<file path="src/rtl/pipe_mult_hs_pkg.sv">
// Shared helpers for the pipelined multiplier and other fixed-point datapath blocks.
// sat_round works on a wide container so one definition serves any operand/result widths.
package pipe_mult_hs_pkg;

  // Wide enough for any supported product plus sign/rounding headroom.
  localparam int unsigned MAX_W = 128;

  typedef struct packed {
    logic             sat;
    logic [MAX_W-1:0] res;
  } sat_round_t;

  function automatic int unsigned clog2(input int unsigned x);
    int unsigned r;
    r = 0;
    for (int unsigned i = 0; i < 32; i++) begin
      if ((32'd1 << i) < x) r = i + 1;
    end
    return r;
  endfunction

  function automatic int unsigned prod_width(input int unsigned a_w, input int unsigned b_w);
    return a_w + b_w;
  endfunction

  function automatic int unsigned latency(input int unsigned stages);
    return stages + 1;
  endfunction

  // p must already be sign- or zero-extended to MAX_W, which leaves the rounding add
  // plenty of headroom. Rounds half up, then clamps to an out_w-bit result.
  function automatic sat_round_t sat_round(input logic [MAX_W-1:0] p,
                                           input logic             is_signed,
                                           input int unsigned      shift,
                                           input int unsigned      out_w);
    logic [MAX_W-1:0] one, sum, q, max_s, min_s, max_u;
    sat_round_t       r;
    one = MAX_W'(1);
    sum = p;
    if (shift > 0) sum = p + (one << (shift - 1));
    if (is_signed) q = $signed(sum) >>> shift;
    else           q = sum >> shift;
    max_s = (one << (out_w - 1)) - one;
    min_s = ~max_s;
    max_u = (one << out_w) - one;
    r.sat = 1'b0;
    r.res = q;
    if (is_signed) begin
      if ($signed(q) > $signed(max_s)) begin
        r.sat = 1'b1;
        r.res = max_s;
      end else if ($signed(q) < $signed(min_s)) begin
        r.sat = 1'b1;
        r.res = min_s;
      end
    end else if (q > max_u) begin
      r.sat = 1'b1;
      r.res = max_u;
    end
    return r;
  endfunction

endpackage

</file>
<file path="src/rtl/pipe_mult_hs_stage.sv">
// One pipeline slot of the multiplier: a valid bit plus a data register, both frozen while
// en is low. The data register can optionally be reset (used for the visible output slot).
module pipe_stage_hs #(
  parameter int unsigned W          = 8,
  parameter bit          RESET_DATA = 1'b0
) (
  input  logic         clk,
  input  logic         rst_n,
  input  logic         en,
  input  logic         src_valid,
  input  logic [W-1:0] src_data,
  output logic         valid,
  output logic [W-1:0] data
);

  logic         valid_q;
  logic [W-1:0] data_q;

  always_ff @(posedge clk or negedge rst_n) begin
    if (!rst_n) begin
      valid_q <= 1'b0;
    end else if (en) begin
      valid_q <= src_valid;
    end
  end

  // Bubbles do not load data, so a slot keeps its last payload until real data arrives.
  if (RESET_DATA) begin : g_rst_data
    always_ff @(posedge clk or negedge rst_n) begin
      if (!rst_n) begin
        data_q <= '0;
      end else if (en && src_valid) begin
        data_q <= src_data;
      end
    end
  end else begin : g_keep_data
    always_ff @(posedge clk) begin
      if (en && src_valid) begin
        data_q <= src_data;
      end
    end
  end

  assign valid = valid_q;
  assign data  = data_q;

endmodule

</file>
<file path="src/rtl/pipe_mult_hs.sv">
// Fully pipelined A_W x B_W multiplier with valid/ready on both sides, per-beat signed mode
// and a round/shift/saturate output stage. Latency is STAGES+1 slots with a global stall.
module pipe_mult_hs
  import pipe_mult_hs_pkg::*;
#(
  parameter int unsigned A_W    = 8,
  parameter int unsigned B_W    = 8,
  parameter int unsigned STAGES = 2,
  parameter int unsigned OUT_W  = 16,
  parameter int unsigned SHIFT  = 0
) (
  input  logic                            clk,
  input  logic                            rst_n,
  input  logic                            in_valid,
  output logic                            in_ready,
  input  logic [A_W-1:0]                  in_a,
  input  logic [B_W-1:0]                  in_b,
  input  logic                            in_signed,
  output logic                            out_valid,
  input  logic                            out_ready,
  output logic [OUT_W-1:0]                out_res,
  output logic                            out_sat,
  output logic [clog2(STAGES+2)-1:0]      inflight
);

  localparam int unsigned PROD_W = prod_width(A_W, B_W);
  localparam int unsigned LAT    = latency(STAGES);
  localparam int unsigned DW     = PROD_W + 1;
  localparam int unsigned CNT_W  = clog2(LAT + 1);

  logic                 en;
  logic                 accept;
  logic                 deliver;
  logic [LAT-1:0]       vld;
  logic [DW-1:0]        slot_data [STAGES];
  logic [OUT_W:0]       fin_data;

  logic                 op_signed;
  logic [A_W-1:0]       op_a;
  logic [B_W-1:0]       op_b;
  logic [PROD_W-1:0]    op_a_ext;
  logic [PROD_W-1:0]    op_b_ext;
  logic [PROD_W-1:0]    prod;

  logic [DW-1:0]        pre_fin;
  logic [MAX_W-1:0]     pre_fin_ext;
  sat_round_t           rounded;
  logic                 unused_rounded;

  logic [CNT_W-1:0]     inflight_q;
  logic [CNT_W-1:0]     inflight_d;

  // Whole pipe advances together; a full pipe can still accept while the head drains.
  assign en       = !out_valid || out_ready;
  assign in_ready = en;
  assign accept   = in_valid && en;
  assign deliver  = out_valid && out_ready;

  // Multiply sits in front of slot 1 so retiming can spread it over the following registers.
  assign {op_signed, op_a, op_b} = slot_data[0];
  assign op_a_ext = {{B_W{op_signed & op_a[A_W-1]}}, op_a};
  assign op_b_ext = {{A_W{op_signed & op_b[B_W-1]}}, op_b};
  assign prod     = op_a_ext * op_b_ext;

  if (STAGES == 1) begin : g_fin_direct
    assign pre_fin = {op_signed, prod};
  end else begin : g_fin_piped
    assign pre_fin = slot_data[STAGES-1];
  end

  assign pre_fin_ext = {{(MAX_W - PROD_W){pre_fin[DW-1] & pre_fin[PROD_W-1]}},
                        pre_fin[PROD_W-1:0]};
  assign rounded        = sat_round(pre_fin_ext, pre_fin[DW-1], SHIFT, OUT_W);
  assign unused_rounded = ^rounded.res[MAX_W-1:OUT_W];

  for (genvar i = 0; i < LAT; i++) begin : g_slot
    if (i == 0) begin : g_in
      pipe_stage_hs #(
        .W          (DW),
        .RESET_DATA (1'b0)
      ) u_stage (
        .clk       (clk),
        .rst_n     (rst_n),
        .en        (en),
        .src_valid (in_valid),
        .src_data  ({in_signed, in_a, in_b}),
        .valid     (vld[i]),
        .data      (slot_data[i])
      );
    end else if (i < STAGES) begin : g_mid
      pipe_stage_hs #(
        .W          (DW),
        .RESET_DATA (1'b0)
      ) u_stage (
        .clk       (clk),
        .rst_n     (rst_n),
        .en        (en),
        .src_valid (vld[i-1]),
        .src_data  ((i == 1) ? {op_signed, prod} : slot_data[i-1]),
        .valid     (vld[i]),
        .data      (slot_data[i])
      );
    end else begin : g_out
      pipe_stage_hs #(
        .W          (OUT_W + 1),
        .RESET_DATA (1'b1)
      ) u_stage (
        .clk       (clk),
        .rst_n     (rst_n),
        .en        (en),
        .src_valid (vld[i-1]),
        .src_data  ({rounded.sat, rounded.res[OUT_W-1:0]}),
        .valid     (vld[i]),
        .data      (fin_data)
      );
    end
  end

  assign out_valid = vld[LAT-1];
  assign out_res   = fin_data[OUT_W-1:0];
  assign out_sat   = fin_data[OUT_W];

  always_comb begin
    inflight_d = inflight_q;
    case ({accept, deliver})
      2'b10:   inflight_d = inflight_q + CNT_W'(1);
      2'b01:   inflight_d = inflight_q - CNT_W'(1);
      default: inflight_d = inflight_q;
    endcase
  end

  always_ff @(posedge clk or negedge rst_n) begin
    if (!rst_n) begin
      inflight_q <= '0;
    end else begin
      inflight_q <= inflight_d;
    end
  end

  assign inflight = inflight_q;

endmodule

</file>
<file path="config.mk">
export PLATFORM = ihp-sg13g2
export DESIGN_NAME = pipe_mult_hs
export DESIGN_NICKNAME = d
export VERILOG_FILES = /design/src/rtl/pipe_mult_hs_pkg.sv /design/src/rtl/pipe_mult_hs_stage.sv /design/src/rtl/pipe_mult_hs.sv
export SDC_FILE = /design/constraint.sdc
export NUM_CORES = 1
export LEC_CHECK = 0
export ABC_AREA = 1
export BUFFER_PORTS_ARGS = -buffer_cell sg13g2_buf_2
export CAP_MARGIN = 10
export CORE_UTILIZATION = 50
export CTS_CLUSTER_SIZE = 4
export DETAILED_ROUTE_END_ITERATION = 8
export PLACE_DENSITY = 0.69
export SETUP_SLACK_MARGIN = 0.3
export SKIP_LAST_GASP = 1
export SYNTH_ARGS = -nofsm -noshare
export SYNTH_HDL_FRONTEND = slang
export SYNTH_SLANG_ARGS = --single-unit
</file>
<file path="constraint.sdc">
create_clock -name clk -period 3.1 [get_ports clk]
set_input_delay 0.155 -clock clk [delete_from_list [all_inputs] [get_ports clk]]
set_output_delay 0.155 -clock clk [all_outputs]
set_load 0.05 [all_outputs]
</file>
==> impl_results.md, run 1 <==
* Via count at 4551
* Max_cap viols at 0
* First-pass detailed-route iteration total at 4
* DRT Wirelength at between 15 and 20 mm
* Relative slew slack at 0.907
* Initial core utilization at 0.508
* CP endpoint kind: flop
* CORE AREA at approximately 18000 um^2
* Mapped Cells at 691
* Placed cell area at around 9400 um^2
* Sequential share of the synthesized area at 0.295
* Clk root buf: buf_4
* DR WL/cell at between 15 and 20 um
* Final Hold Viols at 0
* Layout Skew at 0.0141 ns
* Die ar. at 28600 um^2
* Max Clk Rate at 351 MHz
* Initial antenna violation count at 0
* Final setup vio count at 0
* Kind of critical path: reg -> reg
* Status: complete, no violations
* Crit path largest cell delay at 0.24 ns
* Nets at 871
* Area contributors post-synth: dfrbpq_1 29%, xnor2_1 12%, nand2_1 8.9%
* Count leader, synth: nand2_1
* Worst-margin pin slew at approximately 0.23 ns
* Die height at between 150 and 200 um
* Synth Register Bits at 54
* Worst-path clk slew at ~0.06 ns
* I/O pins at 42
* Cell area after synthesis at 8970 um^2
* First-pass GRT wire length at 24.4 mm
* Final instance area at slightly above 10000 um^2
* Clk sinks at 54
* Tap Cells at 0
* Worst skew pair latency at 0.24 ns
* Routed Antenna Nets at 0
* Top cell type's share of synthesized area at 0.295
* Critical Path Start Type: flop
* Congestion Overflow GR at 0
* Synth Warn # at 1
* Area leader, netlist: dfrbpq_1
* CTS tree: built
* RSZ-0062 raised after global routing: yes
* Total negative slack at 0 ns
* DR iter-0 viols at around 230
* Netlist cell types at 30
* ANT cells at 0
* CP Cell Sequence: buf_1 > nand2_2 > xnor2_1 > xnor2_1 > xnor2_1 > xnor2_1 > xor2_1 > xnor2_1 > xnor2_1 > xnor2_1 > nor2_2 > nor2_2 > nor2b_2 > a21oi_2 > o21ai_1 > buf_1 > buf_1 > buf_1 > buf_1 > buf_1 > buf_1 > buf_1 > xnor2_1 > a21oi_1
* Final Wtd Congestion at around 0.48
* Leading cell types by count after synthesis: 110 x nand2_1, 75 x xnor2_1, 65 x nor2_1
* Vias in the first global route at 4319
* Worst-path fanout max at 7
* DR DRC count at 0
* Cell row count at 35
* Period utilisation layout at 0.918
* Total GRT Usage at 0.0721
* Pins Over Slew Limit at 0
* Avg Vias per Cell at 5.35
* Max-fanout violation count at 0
* Port Buffer Count at 40
* P&R area growth vs syn at 14.5%
* Required time worst endpoint at 3.23 ns
* Ys flop type: dfrbpq_1
* Inserted Clock Buffers at 9
* Syn Area/Cell at 13.0 um^2
* Die Wd at 169 um
* Fin crit period at 2.85 ns
* Crit path DAT at 2.97 ns
* HP Class: in -> reg
* HPWL Detailed at around 12 mm
* H-Tree Depth at 3
* Clock buffer depth at 2
* CP max stage cell: dfrbpq_2
* Largest net degree at the start of global routing at 9
* Ratio of cells with drive above 1 in the final layout at 0.139
[final cells by class]
class	count	area, um^2
clock inverter	2	10.9
clock buffer	9	131
sequential	54	2670
multi-input combinational	547	5690
tie	34	247
fill	1028	7380
inverter	61	352
timing repair buffer	143	1170
[timing repair]
| action | in CTS | in global routing |
|---|---|---|
| resized for setup | 7 | 39 |
| endpoints found under the hold margin | 0 | 0 |
| cloned | 0 | 0 |
| endpoints found under the setup margin | 3 | 5 |
| pin swaps | 9 | 40 |
| setup buffers | 17 | 57 |
| hold buffers | 0 | 0 |
[kinds of logic after synthesis]
group	after synthesis	share of synthesized area
simple gates	299	0.273
xor+xnor	128	0.207
buf+inv	88	0.0778
other cells	2	0.00162
compound gates	101	0.108
flops	54	0.295
mux	19	0.0384
[worst max-delay path, delay by kind of cell (launching register included)]
family / cells / cell delay [ns]
xor+xnor: 9 / 1.33
buf+inv: 8 / 0.60
compound gates: 3 / 0.28
flops: 1 / 0.24
simple gates: 4 / 0.27
[final timing paths]
check                      slack, ns                                to  depth (start not counted)                       startpoint
max                             0.25  g_slot[1].g_mid.u_stage.data[10]                         24   g_slot[0].g_in.u_stage.data[2]
min                             0.08   g_slot[0].g_in.u_stage.data[12]                          3                          in_a[4]
max reg2reg                     0.25  g_slot[1].g_mid.u_stage.data[10]                         24   g_slot[0].g_in.u_stage.data[2]
min reg2reg                     0.29   g_slot[2].g_out.u_stage.data[0]                          2  g_slot[2].g_out.u_stage.data[0]
max in group asynchronous       2.44  g_slot[2].g_out.u_stage.data[14]                          3                            rst_n
min in group asynchronous       0.17                       inflight[1]                          1                            rst_n
[placed cells by master, fill, tap and decap left out, types with 11 or more instances in the layout]
cell / n
o21ai_1: 27
a21o_1: 11
xnor2_1: 75
nand3_1: 40
nor2b_1: 15
buf_1: 90
dfrbpq_2: 15
a21oi_1: 55
nor2_1: 63
nand2b_1: 15
nand2_2: 26
tiehi: 33
and2_1: 19
dfrbpq_1: 39
nand2_1: 101
mux2_1: 19
buf_2: 49
buf_4: 11
inv_1: 60
xor2_1: 53
[through the flow]
step	instances	hold slack (ns)	util	worst slack, ns
CTS	793	0.0625	0.551	0.302
finish	850	0.0841	0.582	0.254
global route	850	0.0592	0.582	0.0573
global placement	765	0.273	0.534	0.250
detailed placement	765	0.279	0.534	0.143
floorplan	723	0.252	-	0.586
[registers in the layout (all words and copies together), names as in the netlist]
name / flops
g_slot.g_in.u_stage.data: 17
g_slot.g_in.u_stage.valid: 1
g_slot.g_mid.u_stage.data: 16
g_slot.g_mid.u_stage.valid: 1
g_slot.g_out.u_stage.data: 16
g_slot.g_out.u_stage.valid: 1
inflight: 2
[metal layers]
metal,wire length [um],GRT usage,share of wire,vias up
Metal5,44,0,0.0028,-
Metal4,608,0.00128,0.039,3
Metal3,6730,0.116,0.43,91
Metal2,8340,0.178,0.53,1943
Metal1,-,-,-,2514
Power of run 1 is not shown: default switching activity piles up to over one toggle a cycle in this logic, so the estimate is an artifact.
==> run 2: changes to the inputs <==
CORE_UTILIZATION = 35   (was 50)
CTS_BUF_LIST = sg13g2_buf_8   (was default)
PLACE_DENSITY = default   (was 0.69)
==> run 2 against run 1 <==
Compared with the run above:
- core utilization down 17 points
- hold slack better by 0.065 ns
- cell area down 0.41%
- critical path type unchanged
==> impl_results.md, run 2 (synthesis gave the netlist of run 1 again) <==
* Status: complete, no violations
* Die ar. at 38100 um^2 (+33%)
* Max-fanout violation count at 0 (unchanged)
* Pins Over Slew Limit at 0 (unchanged)
* Layout Skew at 0.00630 ns (-0.00777 ns)
* Total negative slack at 0 ns (unchanged)
* CTS tree: built
* Critical R2R Launch: g_slot[0].g_in.u_stage.data[7]
* Critical Path Start: g_slot[0].g_in.u_stage.data[7]
* Required time worst endpoint at 3.16 ns (-0.07 ns)
* Inserted Clock Buffers at 9 (unchanged)
* Worst-margin pin slew at 0.389 ns (+0.157 ns)
* Total GRT Usage at 0.0547 (-0.0175)
* HPWL Detailed at 11.9 mm (-0.54%)
* Period utilisation layout at 0.898 (-0.0203)
* Initial antenna violation count at 0 (unchanged)
* Post-placement cell count at 766 (+0.13%)
* Initial core utilization at 0.362 (-0.146)
* Multi-input logic area at 5660 um^2 (-0.48%)
* Cell row count at 41 (+17%)
* Ratio of cells with drive above 1 in the final layout at 0.132 (-0.00652)
* Clock buffer depth at 2 (unchanged)
* Final setup vio count at 0 (unchanged)
* Clk root buf: buf_8
* Vias in the first global route at 4528 (+4.8%)
* Tap Cells at 0 (unchanged)
* Worst-path clk slew at 0.03 ns (-0.03 ns)
* Worst-path fanout max at 6 (-1)
* Die height at 195 um (+15%)
* Via count at 4333 (-4.8%)
* Kind of critical path: reg -> reg
* RSZ-0062 raised after global routing: yes
* Commonest non-fill, non-tap cell in the layout: nand2_1
* Max Clk Rate at 359 MHz (+2.3%)
* Final Wtd Congestion at 0.479 (+0.57%)
* Crit path DAT at 2.85 ns (-0.12 ns)
* Die Wd at 195 um (+15%)
* Register area at 2670 um^2 (-0.27%)
* Leading cell types in the layout, fill and taps excluded: 106 x nand2_1, 75 x xnor2_1, 75 x buf_1, 64 x nor2_1, 61 x inv_1
* Min-delay src: in_a[4]
* CP endpoint kind: flop
* First-pass detailed-route iteration total at 6 (+2)
* Congestion Overflow GR at 0 (unchanged)
* Fin crit period at 2.78 ns (-0.0631 ns)
* Avg Vias per Cell at 5.16 (-3.5%)
* ANT cells at 0 (unchanged)
* Largest net degree at the start of global routing at 9 (unchanged)
* Slack of the worst reg-to-reg path at 0.32 ns (+0.06 ns)
* Final Hold Viols at 0 (unchanged)
* HP Class: in -> reg
* Flip-flop count of the largest register after layout at 17 (unchanged)
* DR iter-0 viols at 111 (-52%)
* First-pass GRT wire length at 25.2 mm (+3.2%)
* Max_cap viols at 0 (unchanged)
* Clk sinks at 54 (unchanged)
* Critical Path Start Type: flop
* P&R area growth vs syn at 14.0%
* CORE AREA at 24800 um^2 (+40%)
* H-Tree Depth at 3 (unchanged)
* Routed Antenna Nets at 0 (unchanged)
* Fillers at 1629 (+58%)
* I/O pins at 42 (unchanged)
* Worst skew pair latency at 0.18 ns (-0.06 ns)
* DR WL/cell at 18.0 um (-2.8%)
* Final Non-Filler Cells at 839 (-1.3%)
* Relative slew slack at 0.845 (-0.0625)
* Port Buffer Count at 40 (unchanged)
* DR DRC count at 0 (unchanged)
* Nets at 860 (-1.3%)
* DRT Wirelength at 15.1 mm (-4.1%)
==> run 2: path summary, 6_finish.rpt <==
kind,endpoint,cells past startpoint
setup / recovery,g_slot[1].g_mid.u_stage.data[15],25
hold / removal,g_slot[0].g_in.u_stage.data[12],3
setup reg to reg,g_slot[1].g_mid.u_stage.data[15],25
hold reg to reg,inflight[1],1
max in group asynchronous,g_slot[2].g_out.u_stage.data[12],3
min in group asynchronous,inflight[0],1
==> run 2: repair_timing <==
item	CTS	global route
endpoints found under the hold margin	0	0
setup buffers	30	32
gates resized for setup	8	32
hold buffers	0	0
setup endpoints to repair	2	6
pin swaps	10	42
==> run 2: metal layers <==
metal	vias to the layer above	GRT usage	part of all wire	wire length, um
Metal1	2489	-	-	-
Metal2	1807	0.128	0.53	7980
Metal4	2	0	0.015	233
Metal3	35	0.0936	0.46	6880
Metal5	-	0	0	0
==> run 2: worst max-delay path, cell delays in order (launching register included) <==
cell and delay (ns):
dfrbpq_2 0.21, nand2_2 0.08, buf_1 0.08, buf_1 0.07, buf_2 0.09, o21ai_1 0.12
nand4_1 0.15, nor2b_2 0.13, xor2_1 0.12, xor2_1 0.16, xor2_1 0.16, xor2_1 0.16
xor2_1 0.17, xnor2_1 0.14, xor2_1 0.16, xor2_1 0.16, nand2_2 0.07, nand2_2 0.04
nand2_2 0.05, nand2_2 0.04, nand2_2 0.05, nand2_2 0.05, nand2_2 0.06, nand3_1 0.05
nand3_1 0.08, nand2_1 0.04
==> run 2: final cells by class <==
cell class,count,area share
timing repair buffer,132,0.106
tie,34,0.0241
multi-input combinational,547,0.553
sequential,54,0.261
inverter,61,0.0342
clock inverter,2,0.00106
clock buffer,9,0.0207
==> run 2: metrics by stage <==
step                      setup slack, ns  instance area, um^2   util  hold WS (ns)
after detailed placement            0.199                 9440  0.381         0.273
after global placement              0.267                 9440  0.381         0.271
after CTS                           0.322                 9900  0.400         0.128
final                               0.317                10200  0.413         0.150
after floorplan                     0.586                 9210      -         0.252
after global routing               0.0287                10200  0.413         0.121
Power of run 2 is left out for the same reason.
==> run 3: changes to the inputs <==
--- a/config.mk
+++ b/config.mk
@@ -10,2 +10,4 @@
 export CAP_MARGIN = 10
+export CELL_PAD_IN_SITES_DETAIL_PLACEMENT = 1
+export CELL_PAD_IN_SITES_GLOBAL_PLACEMENT = 2
 export CORE_UTILIZATION = 35
@@ -14,2 +16,3 @@
 export DETAILED_ROUTE_END_ITERATION = 8
+export PLACE_DENSITY_LB_ADDON = 0.1
 export SETUP_SLACK_MARGIN = 0.3
==> constraint.sdc (replaced) <==
create_clock -name clk -period 3.1 [get_ports clk]
set_input_delay 0.775 -clock clk [delete_from_list [all_inputs] [get_ports clk]]
set_output_delay 0.775 -clock clk [all_outputs]
set_load 0.05 [all_outputs]
==> run 3 against run 2 <==
Compared with the run above:
- fmax up 1.1%
- routed wire length up 19%
- die area unchanged
- register-to-register slack better by 0.03 ns
- first-iteration DRC count up 23%
- clock-buffer cell count unchanged
- worst setup slack better by 0.031 ns
- critical path depth up 7
- cell area up 1.5%
- final cell count up 0.36%
- hold slack better by 0.13 ns
- non-clock buffer count up 3
==> impl_results.md, run 3 (synthesis gave the netlist of run 1 again) <==
* Nets at 863 (+0.35%)
* Clock buffer depth at 2 (unchanged)
* Max-fanout violation count at 0 (unchanged)
* CP endpoint kind: flop
* Total GRT Usage at 0.0622 (+0.00754)
* ANT cells at 0 (unchanged)
* Clk sinks at 54 (unchanged)
* Avg Vias per Cell at 5.36 (+3.7%)
* Vias in the first global route at 4768 (+5.3%)
* Max Clk Rate at 363 MHz (+1.1%)
* Reg2reg end: g_slot[1].g_mid.u_stage.data[15]
* Relative slew slack at 0.899 (+0.0540)
* WL Metal4 at 267 um (+15%)
* Fin crit period at 2.75 ns (-0.0311 ns)
* Tap Cells at 0 (unchanged)
* Kind of critical path: reg -> reg
* CORE AREA at 24800 um^2 (unchanged)
* Die height at 195 um (unchanged)
* P&R area growth vs syn at 15.7%
* Required time worst endpoint at 3.16 ns (about the same)
* Worst-path fanout max at 6 (unchanged)
* I/O pins at 42 (unchanged)
* Crit path DAT at 2.82 ns (-0.03 ns)
* Initial core utilization at 0.362 (unchanged)
* Cts hold-fix bufs at 0 (unchanged)
* Die Wd at 195 um (unchanged)
* CTS tree: built
* CP max stage cell: dfrbpq_2
* Largest net degree at the start of global routing at 9 (unchanged)
* HPWL Detailed at 14.4 mm (+21%)
* Layout Skew at 0.00878 ns (+0.00248 ns)
* Flip-flop count of the largest register after layout at 17 (unchanged)
* First-pass GRT wire length at 28.2 mm (+12%)
* WL Metal2 at 9.80 mm (+23%)
* Clk root buf: buf_8
* Slack of the worst reg-to-reg path at 0.35 ns (+0.03 ns)
* Cell row count at 41 (unchanged)
* Top layer in use: Metal4
* Critical Path Start Type: flop
* Worst-margin pin slew at 0.253 ns (-0.135 ns)
* Most used cell, CP: nand2_2
* Pins Over Slew Limit at 0 (unchanged)
* DR iter-0 viols at 137 (+23%)
* Routed Antenna Nets at 0 (unchanged)
* Final Hold Viols at 0 (unchanged)
* Crit path largest cell delay at 0.22 ns (about the same)
* Ratio of cells with drive above 1 in the final layout at 0.157 (+0.0245)
* DR DRC count at 0 (unchanged)
* Port Buffer Count at 40 (unchanged)
* DRT Wirelength at 17.9 mm (+19%)
* Die ar. at 38100 um^2 (unchanged)
* Leading cell types in the layout, fill and taps excluded: 94 x nand2_1, 82 x buf_1, 75 x xnor2_1, 60 x nor2_1, 59 x inv_1
* DR WL/cell at 21.3 um (+18%)
* Worst skew pair latency at 0.18 ns (about the same)
* Initial antenna violation count at 0 (unchanged)
* Metal3 WL at 7.85 mm (+14%)
* Fillers at 1866 (+15%)
* Final Wtd Congestion at 0.529 (+11%)
* RSZ-0062 raised after global routing: yes
* First-pass detailed-route iteration total at 4 (-2)
* Max_cap viols at 0 (unchanged)
* Final setup vio count at 0 (unchanged)
* Status: complete, no violations
* H-Tree Depth at 3 (unchanged)
* Commonest non-fill, non-tap cell in the layout: nand2_1
* Congestion Overflow GR at 0 (unchanged)
* Min-delay src: inflight[1]
* Worst-path clk slew at 0.04 ns (about the same)
* Inserted Clock Buffers at 9 (unchanged)
* Worst r2r path cells at 32 (+28%)
* Period utilisation layout at 0.888 (-0.0100)
* Via count at 4510 (+4.1%)
* Critical R2R Launch: g_slot[0].g_in.u_stage.data[2]
* Worst hold stages at 1 (-2)
* Total negative slack at 0 ns (unchanged)
* HP Class: reg -> reg
* Hold Path Sink: inflight[1]
[run 3: through the flow]
stage | std cells | util | hold slack, ns | cell area [um^2] | setup slack, ns
floorplan | 723 | - | 0.271 | 9210 | 0.586
global placement | 767 | 0.381 | 0.272 | 9450 | 0.206
detailed placement | 767 | 0.381 | 0.275 | 9450 | 0.105
CTS | 796 | 0.398 | 0.284 | 9860 | 0.305
global route | 842 | 0.419 | 0.293 | 10400 | 0.0610
finish | 842 | 0.419 | 0.278 | 10400 | 0.348
[run 3: final cells by class]
class,instances,area (um^2),area share
Sequential cell,54,2670,0.257
Multi-Input combinational cell,547,5750,0.554
Tie cell,34,247,0.0238
Inverter,61,354,0.0341
Clock inverter,2,10.9,0.00105
Timing Repair Buffer,135,1140,0.110
Clock buffer,9,212,0.0204
[run 3: worst max-delay path, delay by kind of cell, from the launching register on]
family / cells / cell delay [ns]
compound gates: 2 / 0.22
xor+xnor: 5 / 0.63
simple gates: 20 / 1.19
flops: 1 / 0.22
buf+inv: 5 / 0.37
[run 3: worst max-delay path by stage]
stage,slack [ns],cells after the start,endpoint,start
floorplan,0.59,27,g_slot[1].g_mid.u_stage.data[15],g_slot[0].g_in.u_stage.data[16]
global placement,0.21,26,g_slot[1].g_mid.u_stage.data[15],g_slot[0].g_in.u_stage.data[2]
detailed placement,0.10,28,g_slot[1].g_mid.u_stage.data[15],g_slot[0].g_in.u_stage.data[2]
CTS,0.31,33,g_slot[1].g_mid.u_stage.data[15],g_slot[0].g_in.u_stage.data[4]
global route,0.06,32,g_slot[1].g_mid.u_stage.data[15],g_slot[0].g_in.u_stage.data[2]
finish,0.35,32,g_slot[1].g_mid.u_stage.data[15],g_slot[0].g_in.u_stage.data[2]
[run 3: per-layer routing]
layer	vias to the layer above	global-route usage
Metal5	-	0
Metal4	0	0.00116
Metal3	47	0.102
Metal2	1962	0.150
Metal1	2501	-
[run 3: timing repair]
| item | in CTS | in global routing |
|---|---|---|
| setup endpoints to repair | 3 | 6 |
| pin swaps | 9 | 56 |
| setup buffers | 18 | 46 |
| gates resized for setup | 17 | 46 |
| cloned | 0 | 0 |
Power of run 3 is left out for the same reason.
